`src/rtl/eth_pkg.sv`:
```
// Shared constants and types for the Ethernet receive/transmit paths.
package eth_pkg;

  localparam logic [15:0] ETHERTYPE_IPV4 = 16'h0800;
  localparam logic [15:0] ETHERTYPE_ARP  = 16'h0806;
  localparam logic [7:0]  IP_PROTO_UDP   = 8'd17;
  localparam logic [7:0]  ETH_PREAMBLE   = 8'h55;
  localparam logic [7:0]  ETH_SFD        = 8'hD5;
  localparam logic [31:0] CRC32_POLY     = 32'hEDB88320;
  localparam logic [31:0] CRC32_INIT     = 32'hFFFFFFFF;
  localparam logic [31:0] CRC32_RESIDUE  = 32'hDEBB20E3;

  typedef enum logic [3:0] {
    IDLE,
    PREAMBLE,
    ETH_HDR,
    IP_HDR,
    UDP_HDR,
    PAYLOAD,
    ARP,
    WAIT_END,
    FINISH,
    DROP
  } eth_rx_state_t;

  // Byte enables for an MSB-first word holding n valid bytes.
  function automatic logic [3:0] keep_from_count(input logic [2:0] n);
    case (n)
      3'd1:    return 4'b1000;
      3'd2:    return 4'b1100;
      3'd3:    return 4'b1110;
      3'd4:    return 4'b1111;
      default: return 4'b0000;
    endcase
  endfunction

endpackage

```
`src/rtl/eth_crc32_d8.sv`:
```
// Byte-wide reflected CRC-32 update register, shared by the RX and TX paths.
module eth_crc32_d8
  import eth_pkg::*;
(
  input  logic        clk,
  input  logic        rst,
  input  logic        init,
  input  logic        en,
  input  logic [7:0]  data,
  output logic [31:0] crc
);

  logic [31:0] crc_nxt;

  always_comb begin
    crc_nxt = crc ^ {24'h0, data};
    for (int i = 0; i < 8; i++)
      crc_nxt = crc_nxt[0] ? ((crc_nxt >> 1) ^ CRC32_POLY) : (crc_nxt >> 1);
  end

  always_ff @(posedge clk) begin
    if (rst)       crc <= CRC32_INIT;
    else if (init) crc <= CRC32_INIT;
    else if (en)   crc <= crc_nxt;
  end

endmodule

```
`src/rtl/eth_rx.sv`:
```
// GMII receive path: deframes, filters Ethernet/IPv4/UDP/ARP, streams UDP payload.
// Define ETH_RX_CRC_CHECK_EN to include FCS checking.
//
// state    | meaning
// IDLE     | waiting for a preamble byte
// PREAMBLE | consuming 0x55 bytes until SFD
// ETH_HDR  | dest/src MAC and ethertype
// IP_HDR   | 20-byte IPv4 header
// UDP_HDR  | 8-byte UDP header
// PAYLOAD  | packing UDP payload into 32-bit words
// ARP      | 28-byte ARP body into shadow registers
// WAIT_END | padding and FCS until dv drops
// FINISH   | one cycle after the final word / ARP result
// DROP     | discarding the frame until dv drops
module eth_rx
  import eth_pkg::*;
#(
  parameter int MAX_UDP_PAYLOAD = 1472
) (
  input  logic        gmii_rx_clk,
  input  logic        gmii_rx_rst,
  input  logic [7:0]  gmii_rxd,
  input  logic        gmii_rx_dv,
  input  logic        gmii_rx_er,
  input  logic [47:0] mac_s_addr,
  input  logic [31:0] ip_s_addr,
  input  logic [15:0] port_s,
  output logic [31:0] m_axis_tdata,
  output logic [3:0]  m_axis_tkeep,
  output logic        m_axis_tvalid,
  output logic        m_axis_tlast,
  output logic        m_axis_tuser,
  output logic [47:0] rx_mac_s_addr,
  output logic [31:0] rx_ip_s_addr,
  output logic [15:0] rx_port_s,
  output logic        arp_rx_done,
  output logic        arp_oper,
  output logic [47:0] arp_sha,
  output logic [31:0] arp_spa,
  output logic        frame_drop
);

  eth_rx_state_t state, state_nxt;

  logic [10:0] cnt;
  logic [39:0] sh;
  logic [15:0] udp_len;
  logic [15:0] udp_pay;
  logic [10:0] pay_len;
  logic [31:0] word;
  logic [2:0]  wbytes;
  logic [47:0] src_mac;
  logic [31:0] src_ip;
  logic [15:0] src_port;
  logic        arp_oper_sh;
  logic [47:0] arp_sha_sh;
  logic [31:0] arp_spa_sh;
  logic        is_arp;
  logic        err;
  logic        wait_idle;
  logic        crc_bad;
  logic        frame_bad;

  logic        cnt_clr, hdr_pass, fin, trunc, drop_pulse;
  logic        last_byte;
  logic [1:0]  lane;
  logic [15:0] w16;
  logic [31:0] w32;
  logic [47:0] w48;

  assign w16       = {sh[7:0], gmii_rxd};
  assign w32       = {sh[23:0], gmii_rxd};
  assign w48       = {sh[39:0], gmii_rxd};
  assign lane      = cnt[1:0];
  assign last_byte = (cnt == pay_len - 11'd1);
  assign udp_pay   = udp_len - 16'd8;
  assign frame_bad = err | crc_bad;

`ifdef ETH_RX_CRC_CHECK_EN
  logic [31:0] crc;
  logic        crc_init, crc_en;

  assign crc_init = (state == PREAMBLE) && gmii_rx_dv && (gmii_rxd == ETH_SFD);
  assign crc_en   = gmii_rx_dv &&
                    (state inside {ETH_HDR, IP_HDR, UDP_HDR, PAYLOAD, ARP, WAIT_END});

  eth_crc32_d8 u_crc (
    .clk  (gmii_rx_clk),
    .rst  (gmii_rx_rst),
    .init (crc_init),
    .en   (crc_en),
    .data (gmii_rxd),
    .crc  (crc)
  );

  assign crc_bad = (crc != CRC32_RESIDUE);
`else
  assign crc_bad = 1'b0;
`endif

  always_ff @(posedge gmii_rx_clk) begin
    if (gmii_rx_rst) state <= IDLE;
    else             state <= state_nxt;
  end

  always_comb begin
    state_nxt = state;
    cnt_clr   = 1'b0;
    hdr_pass  = 1'b0;
    fin       = 1'b0;
    trunc     = 1'b0;
    case (state)
      IDLE:
        if (gmii_rx_dv && !wait_idle)
          state_nxt = (gmii_rxd == ETH_PREAMBLE) ? PREAMBLE : DROP;
      PREAMBLE:
        if (!gmii_rx_dv || (gmii_rxd != ETH_PREAMBLE && gmii_rxd != ETH_SFD)) begin
          state_nxt = DROP;
        end else if (gmii_rxd == ETH_SFD) begin
          state_nxt = ETH_HDR;
          cnt_clr   = 1'b1;
        end
      ETH_HDR:
        if (!gmii_rx_dv) begin
          state_nxt = DROP;
        end else if (cnt == 11'd5 && w48 != mac_s_addr && w48 != 48'hFFFF_FFFF_FFFF) begin
          state_nxt = DROP;
        end else if (cnt == 11'd13) begin
          cnt_clr = 1'b1;
          if (w16 == ETHERTYPE_IPV4)     state_nxt = IP_HDR;
          else if (w16 == ETHERTYPE_ARP) state_nxt = ARP;
          else                           state_nxt = DROP;
        end
      IP_HDR:
        if (!gmii_rx_dv ||
            (cnt == 11'd0 && gmii_rxd != 8'h45) ||
            (cnt == 11'd9 && gmii_rxd != IP_PROTO_UDP) ||
            (cnt == 11'd19 && w32 != ip_s_addr)) begin
          state_nxt = DROP;
        end else if (cnt == 11'd19) begin
          state_nxt = UDP_HDR;
          cnt_clr   = 1'b1;
        end
      UDP_HDR:
        if (!gmii_rx_dv || (cnt == 11'd3 && w16 != port_s)) begin
          state_nxt = DROP;
        end else if (cnt == 11'd7) begin
          if (udp_len <= 16'd8 || udp_pay > 16'(MAX_UDP_PAYLOAD)) begin
            state_nxt = DROP;
          end else begin
            state_nxt = PAYLOAD;
            cnt_clr   = 1'b1;
            hdr_pass  = 1'b1;
          end
        end
      PAYLOAD:
        if (!gmii_rx_dv) begin
          state_nxt = FINISH;
          trunc     = 1'b1;
        end else if (last_byte) begin
          state_nxt = WAIT_END;
        end
      ARP:
        if (!gmii_rx_dv ||
            (cnt == 11'd1 && w16 != 16'h0001) ||
            (cnt == 11'd3 && w16 != ETHERTYPE_IPV4) ||
            (cnt == 11'd4 && gmii_rxd != 8'd6) ||
            (cnt == 11'd5 && gmii_rxd != 8'd4) ||
            (cnt == 11'd7 && w16 != 16'h0001 && w16 != 16'h0002) ||
            (cnt == 11'd27 && w32 != ip_s_addr)) begin
          state_nxt = DROP;
        end else if (cnt == 11'd27) begin
          state_nxt = WAIT_END;
        end
      WAIT_END:
        if (!gmii_rx_dv) begin
          state_nxt = FINISH;
          fin       = 1'b1;
        end
      FINISH:   state_nxt = IDLE;
      DROP:     if (!gmii_rx_dv) state_nxt = IDLE;
      default:  state_nxt = IDLE;
    endcase
    drop_pulse = (state_nxt == DROP && state != DROP) || (fin && is_arp && frame_bad);
  end

  // Result registers are updated on the edge that enters FINISH so the final
  // word and ARP pulse appear one cycle after dv is first seen low.
  always_ff @(posedge gmii_rx_clk) begin
    if (gmii_rx_rst) begin
      wait_idle     <= 1'b1;
      cnt           <= '0;
      sh            <= '0;
      err           <= 1'b0;
      is_arp        <= 1'b0;
      udp_len       <= '0;
      pay_len       <= '0;
      word          <= '0;
      wbytes        <= '0;
      src_mac       <= '0;
      src_ip        <= '0;
      src_port      <= '0;
      arp_oper_sh   <= 1'b0;
      arp_sha_sh    <= '0;
      arp_spa_sh    <= '0;
      m_axis_tdata  <= '0;
      m_axis_tkeep  <= '0;
      m_axis_tvalid <= 1'b0;
      m_axis_tlast  <= 1'b0;
      m_axis_tuser  <= 1'b0;
      rx_mac_s_addr <= '0;
      rx_ip_s_addr  <= '0;
      rx_port_s     <= '0;
      arp_rx_done   <= 1'b0;
      arp_oper      <= 1'b0;
      arp_sha       <= '0;
      arp_spa       <= '0;
      frame_drop    <= 1'b0;
    end else begin
      m_axis_tvalid <= 1'b0;
      m_axis_tlast  <= 1'b0;
      m_axis_tuser  <= 1'b0;
      arp_rx_done   <= 1'b0;
      frame_drop    <= drop_pulse;

      if (!gmii_rx_dv) wait_idle <= 1'b0;
      if (gmii_rx_dv)  sh <= {sh[31:0], gmii_rxd};

      if (cnt_clr)         cnt <= '0;
      else if (gmii_rx_dv) cnt <= cnt + 11'd1;

      if (state == IDLE)                  err <= gmii_rx_dv & gmii_rx_er;
      else if (gmii_rx_dv && gmii_rx_er)  err <= 1'b1;

      if (gmii_rx_dv) begin
        case (state)
          ETH_HDR: begin
            if (cnt == 11'd11) src_mac <= w48;
            if (cnt == 11'd13) is_arp  <= (w16 == ETHERTYPE_ARP);
          end
          IP_HDR:
            if (cnt == 11'd15) src_ip <= w32;
          UDP_HDR: begin
            if (cnt == 11'd1) src_port <= w16;
            if (cnt == 11'd5) udp_len  <= w16;
          end
          PAYLOAD: begin
            case (lane)
              2'd0:    word         <= {gmii_rxd, 24'h0};
              2'd1:    word[23:16]  <= gmii_rxd;
              2'd2:    word[15:8]   <= gmii_rxd;
              default: word[7:0]    <= gmii_rxd;
            endcase
            wbytes <= (lane == 2'd3 && !last_byte) ? 3'd0 : {1'b0, lane} + 3'd1;
            if (lane == 2'd3 && !last_byte) begin
              m_axis_tvalid <= 1'b1;
              m_axis_tdata  <= {word[31:8], gmii_rxd};
              m_axis_tkeep  <= 4'hF;
            end
          end
          ARP: begin
            if (cnt == 11'd7)  arp_oper_sh <= (w16 == 16'h0001);
            if (cnt == 11'd13) arp_sha_sh  <= w48;
            if (cnt == 11'd17) arp_spa_sh  <= w32;
          end
          default: ;
        endcase
      end

      if (hdr_pass) begin
        rx_mac_s_addr <= src_mac;
        rx_ip_s_addr  <= src_ip;
        rx_port_s     <= src_port;
        pay_len       <= udp_pay[10:0];
      end

      if ((fin && !is_arp) || trunc) begin
        m_axis_tvalid <= 1'b1;
        m_axis_tdata  <= word;
        m_axis_tkeep  <= keep_from_count(wbytes);
        m_axis_tlast  <= 1'b1;
        m_axis_tuser  <= trunc | frame_bad;
      end

      if (fin && is_arp && !frame_bad) begin
        arp_rx_done <= 1'b1;
        arp_oper    <= arp_oper_sh;
        arp_sha     <= arp_sha_sh;
        arp_spa     <= arp_spa_sh;
      end
    end
  end

endmodule

```
`config.mk`:
```
export PLATFORM = asap7
export DESIGN_NAME = eth_rx
export DESIGN_NICKNAME = d
export VERILOG_FILES = /design/src/rtl/eth_pkg.sv /design/src/rtl/eth_crc32_d8.sv /design/src/rtl/eth_rx.sv
export SDC_FILE = /design/constraint.sdc
export NUM_CORES = 1
export LEC_CHECK = 0
export BUFFER_PORTS_ARGS = -buffer_cell BUFx2_ASAP7_75t_R
export CAP_MARGIN = 20
export CORE_MARGIN = 2
export CORE_UTILIZATION = 59
export CORNER = TC
export DETAILED_ROUTE_END_ITERATION = 8
export PLACE_DENSITY = 0.86
export SYNTH_ARGS = -nofsm -noshare
export SYNTH_HDL_FRONTEND = slang
export SYNTH_SLANG_ARGS = --single-unit
```
`constraint.sdc`:
```
# times in ps, capacitances in fF
create_clock -name gmii_rx_clk -period 469 [get_ports gmii_rx_clk]
set_input_delay 70.35 -clock gmii_rx_clk [delete_from_list [all_inputs] [get_ports gmii_rx_clk]]
set_output_delay 70.35 -clock gmii_rx_clk [all_outputs]
set_load 2 [all_outputs]
```
==> results of run 1 <==
## cells in the mapped netlist (12+ instances only)
library cell	count	area, sq um
OA21x2	36	3.67
OR4x1	40	4.08
DFFHQNx1	515	150
BUFx2	176	12.8
AO21x1	28	2.45
NOR2x1	24	2.10
AND4x1	28	2.86
XNOR2x2	69	11.1
INVx1	303	13.3
AOI21x1	17	1.98
XNOR2x1	12	2.10
OA211x2	467	54.5
AND2x2	42	3.67
AND3x1	42	3.67
BUFx3	21	1.84
OR3x1	22	1.92
NAND2x1	487	42.6
XOR2x2	35	5.61
## flip-flops by register name (all words and copies together), names as in the netlist, 11 cells and up
name	cells
m_axis_tdata	32
arp_spa	32
rx_ip_s_addr	32
word	32
arp_sha	48
rx_mac_s_addr	48
rx_port_s	16
src_ip	32
pay_len	11
sh	40
src_mac	48
arp_sha_sh	48
cnt	11
arp_spa_sh	32
udp_len	16
src_port	16
## layout make-up
class,count,area [sq um]
Fill cell,2591,191
Multi-Input combinational cell,1430,153
Clock buffer,43,12.2
Inverter,303,13.3
Sequential cell,515,150
Clock inverter,6,0.860
Timing Repair Buffer,383,30.5
Tap cell,174,5.07
## through the flow
step / power [uW] / worst slack [ps]
after floorplan: 1480 / 80.6
after global placement: 1520 / 40.2
after detailed placement: 1520 / 35.4
after CTS: 2500 / 39.7
after global routing: 2540 / 18.0
final: 2500 / 25.1
## tightest hold or removal path, cell delays in order
cell	delay [ps]
BUFx2	25
NAND2x1	19
AOI21x1	10
## how the worst max path moves through the flow
stage	slack, ps	end	from
5_1_grt	18	rx_mac_s_addr[40]	sh[7]
4_1_cts	40	rx_mac_s_addr[40]	sh[7]
6_report	25	rx_mac_s_addr[40]	sh[7]
2_1_floorplan	81	frame_drop	gmii_rxd[5]
3_5_place_dp	35	rx_mac_s_addr[40]	gmii_rxd[6]
3_3_place_gp	40	frame_drop	gmii_rxd[5]
## logic make-up (layout without fill, tap and decap cells)
group,after synthesis,count (layout),synth area share
xor gates and xnor gates,116,116,0.0565
DFF,515,515,0.452
buffers and inverters,510,735,0.0880
and+or+nand+nor,726,726,0.198
AOI/OAI and AO/OA,588,588,0.206
## power by group
group          switching [uW]  internal [uW]  total [uW]
clock network             465            560        1020
registers                16.9           1310        1320
logic                    82.6           73.2         156
total                     564           1940        2500
## per-layer routing
metal  up-vias  track usage  wire length (um)
M7           -            0                 0
M6           0            0                 3
M5           6       0.0441               521
M4         396       0.0376              1050
M3        1966        0.256              4030
M2       12500        0.259              2620
M1        8640            -                 -
==> results_dict.tcl, run 1 <==
set metrics [dict create \
    tns_ps 0 \
    end_kind "register" \
    routedWlPerCell_um 2.88 \
    grt.overflow.total 0 \
    yosysWarnings 1 \
    placed_cell_area_sq_um 352 \
    core-area_sq_um 556 \
    r2r_end "rx_mac_s_addr[40]" \
    cpMaxStageDelayCell "DFFHQNx1" \
    avgSynthCellArea_sq_um 0.135 \
    grt_pass1_vias 20700 \
    status "completed" \
    max_cap_viol_count 0 \
    fin_crit_ps 444 \
    final_cells 2854 \
    worstSkewPairLatency_ps 106 \
    crit_family "simple AND/OR/NAND/NOR gates" \
    numCtsBuffers 27 \
    holdPathEnd "word[19]" \
    grtUsageTotal 0.123 \
    maxSlewHeadroom 0.0463 \
    max_freq_mhz 2250 \
    grt_max_degree 186 \
    rows 87 \
    clock_sinks 515 \
    fin_worst_skew_ps 14.6 \
    postCtsSetupRepairBufs 0 \
    synthesis.nets 2563 \
    yosysSeqAreaShare 0.452 \
    postRouteAntennaNets 0 \
    hold_depth 3 \
    cp.required_ps 558 \
    syn-instance-count 2455 \
    r2r_setup_slack_ps 25 \
    finalHoldViolCount 0 \
    drt-vias-per-instance 8.23 \
    placed_cells 2804 \
    drt_wl_total_mm 8.23 \
    io_pins 326 \
    final_common_cell "DFFHQNx1" \
    fin_area_sq_um 365 \
    drive_above_1_share 0.411 \
    path_cells "XOR2x2 -> AND4x1 -> AND5x1 -> AO21x1 -> AND2x2 -> AND2x2 -> BUFx6f -> BUFx6f -> NAND2x1 -> OA211x2" \
    grt_pass1_wl_mm 12.1 \
    max-clock-path-buffers 3 \
    arrival_ps 533 \
    postCtsHoldBufs 1 \
    worst_pin_slew_ps 305 \
    vias 23500 \
    finalSetupViolCount 0 \
    max_stage_delay_ps 91 \
    place.port_buffers 325 \
    die_area_sq_um 769 \
    firstDrtPassIters 6 \
    die_w_um 27.7 \
    holdWs_ps 9.99 \
    cp.depth 10 \
    clock-root-buffer "BUFx8" \
    slew_violations 0 \
    synthesis.area_sq_um 332 \
    synthArstFlopShare 0 \
    fin_util 0.657 \
    r2r-start "sh[7]" \
    die_h_um 27.7 \
    worstPathMaxFanout 24 \
    hp-start "gmii_rxd[3]" \
    ys.flop_type "DFFHQNx1" \
    syn_to_final_growth_pct 9.84 \
    final_nets 2768 \
    cts_resized 0 \
    dp_hpwl_mm 6.07 \
    startpoint_type "register" \
    critPathBufInv 2 \
    route.detailed.drc 0 \
    gp_congestion 0.625 \
    clk_pin_slew_ps 22 \
    irDropWorstVdd_mv 3.50 \
    layout_common_cells "DFFHQNx1 (515), NAND2x1 (487), OA211x2 (467)" \
    hp-class "primary input to register" \
    initial_utilization 0.598 \
    timing.final.crit_share 0.946 \
    ys_seq_elements 515 \
    synth_cell_types 39 \
    p_per_area_nw_per_um2 6860 \
    cts_tree "done" \
    initialDrtViolationCount 831 \
    p_leak_uw 0.375 \
    rsz0062_at_grt "false" \
    r2r_cells 10 \
    diodes 0 \
    htreeDepth 1 \
    crit_type "register to register" \
]
No activity file was read; power rests on OpenSTA's default activity.
==> run 2: changes to the inputs <==
- PLACE_DENSITY: 0.86 -> 0.87
==> results_dict.tcl, run 2 (synthesized netlist as in run 1, its figures left out) <==
set metrics [dict create \
    status "completed" \
    postRouteAntennaNets 0 \
    hp-class "primary input to register" \
    maxSlewHeadroom 0.178 \
    routedWlPerCell_um 2.88 \
    grt_pass1_vias 20600 \
    place.port_buffers 325 \
    startpoint_type "register" \
    clock_sinks 515 \
    grt_pass1_wl_mm 12.0 \
    fillCellCount 2593 \
    rsz0062_at_grt "false" \
    fin_crit_ps 451 \
    cts_tree "done" \
    postCtsHoldBufs 0 \
    htreeDepth 1 \
    crit_type "register to register" \
    total_power_uw 2430 \
    p_leak_uw 0.373 \
    die_w_um 27.7 \
    r2r-start "sh[2]" \
    cts_resized 0 \
    syn_to_final_growth_pct 9.40 \
    drt-vias-per-instance 8.28 \
    end_kind "register" \
    cp.required_ps 559 \
    final_common_cell "DFFHQNx1" \
    hp-start "gmii_rx_er" \
    worst_pin_slew_ps 263 \
    max_freq_mhz 2220 \
    die_area_sq_um 769 \
    startpoint "sh[2]" \
    diodes 0 \
    tns_ps 0 \
    setup_ws_ps 18.3 \
    dp_hpwl_mm 6.09 \
    worstSkewPairLatency_ps 105 \
    irDropWorstVdd_mv 3.92 \
    worstPathMaxFanout 54 \
    firstDrtPassIters 6 \
    clock-root-buffer "BUFx8" \
    numCtsBuffers 27 \
    layout_common_cells "DFFHQNx1 (515), NAND2x1 (487), OA211x2 (467)" \
    finalHoldViolCount 0 \
    drt_wl_total_mm 8.22 \
    slew_violations 0 \
    drive_above_1_share 0.411 \
    initial_utilization 0.598 \
    rows 87 \
    postCtsSetupRepairBufs 0 \
    finalSetupViolCount 0 \
    clk_pin_slew_ps 18 \
    grt.overflow.total 0 \
    gp_congestion 0.622 \
    p_per_area_nw_per_um2 6700 \
    route.detailed.drc 0 \
    io_pins 326 \
    die_h_um 27.7 \
    grtUsageTotal 0.123 \
    core-area_sq_um 556 \
    fin_worst_skew_ps 13.5 \
    final_nets 2771 \
    initialDrtViolationCount 1018 \
    vias 23600 \
    timing.final.crit_share 0.961 \
    arrival_ps 541 \
    grt_max_degree 168 \
    max_cap_viol_count 0 \
    max-clock-path-buffers 3 \
    place_ws_ps 35.6 \
]
## run 2: area by class of cell
type                       count  area, sq um  share of cell area
multi-input combinational   1430          153               0.420
sequential                   515          150               0.413
timing repair buffer         386         30.3              0.0832
inverter                     303         13.3              0.0366
clock buffer                  43         11.1              0.0305
tap                          174         5.07              0.0140
clock inverter                 5        0.758             0.00209
## run 2: layer usage
layer	global-route usage	wire [um]
M2	0.266	2600
M4	0.0340	1090
M5	0.0450	527
M6	0	9
M3	0.253	4000
M7	0	0
## run 2: worst max-delay path, cell delays in order (launching register included)
cell	delay (ps)
DFFHQNx1	88
XOR2x2	49
AND4x1	31
AND5x1	42
AO21x1	28
AND2x2	29
AND2x2	41
BUFx6f	45
NAND2x1	17
OA211x2	39
## run 2: final timing paths
check	to	slack [ps]	cells after the start
setup / recovery	rx_ip_s_addr[2]	18	9
hold / removal	err	9	3
setup reg to reg	rx_ip_s_addr[2]	18	9
hold reg to reg	wait_idle	56	1
## run 2: power by group
part	switching, uW	internal, uW	total, uW
registers	16.1	1310	1320
logic	82.5	71.6	154
clock network	454	502	955
## run 2: stage by stage
stage | instances | hold WS [ps] | utilization | instance area, sq um
final | 2856 | 9.11 | 0.654 | 363
after global routing | 2856 | 3.53 | 0.654 | 363
after CTS | 2856 | 0.970 | 0.654 | 363
after detailed placement | 2808 | 55.7 | 0.633 | 352
after global placement | 2808 | 55.9 | 0.633 | 352
after floorplan | 2455 | 53.5 | - | 332
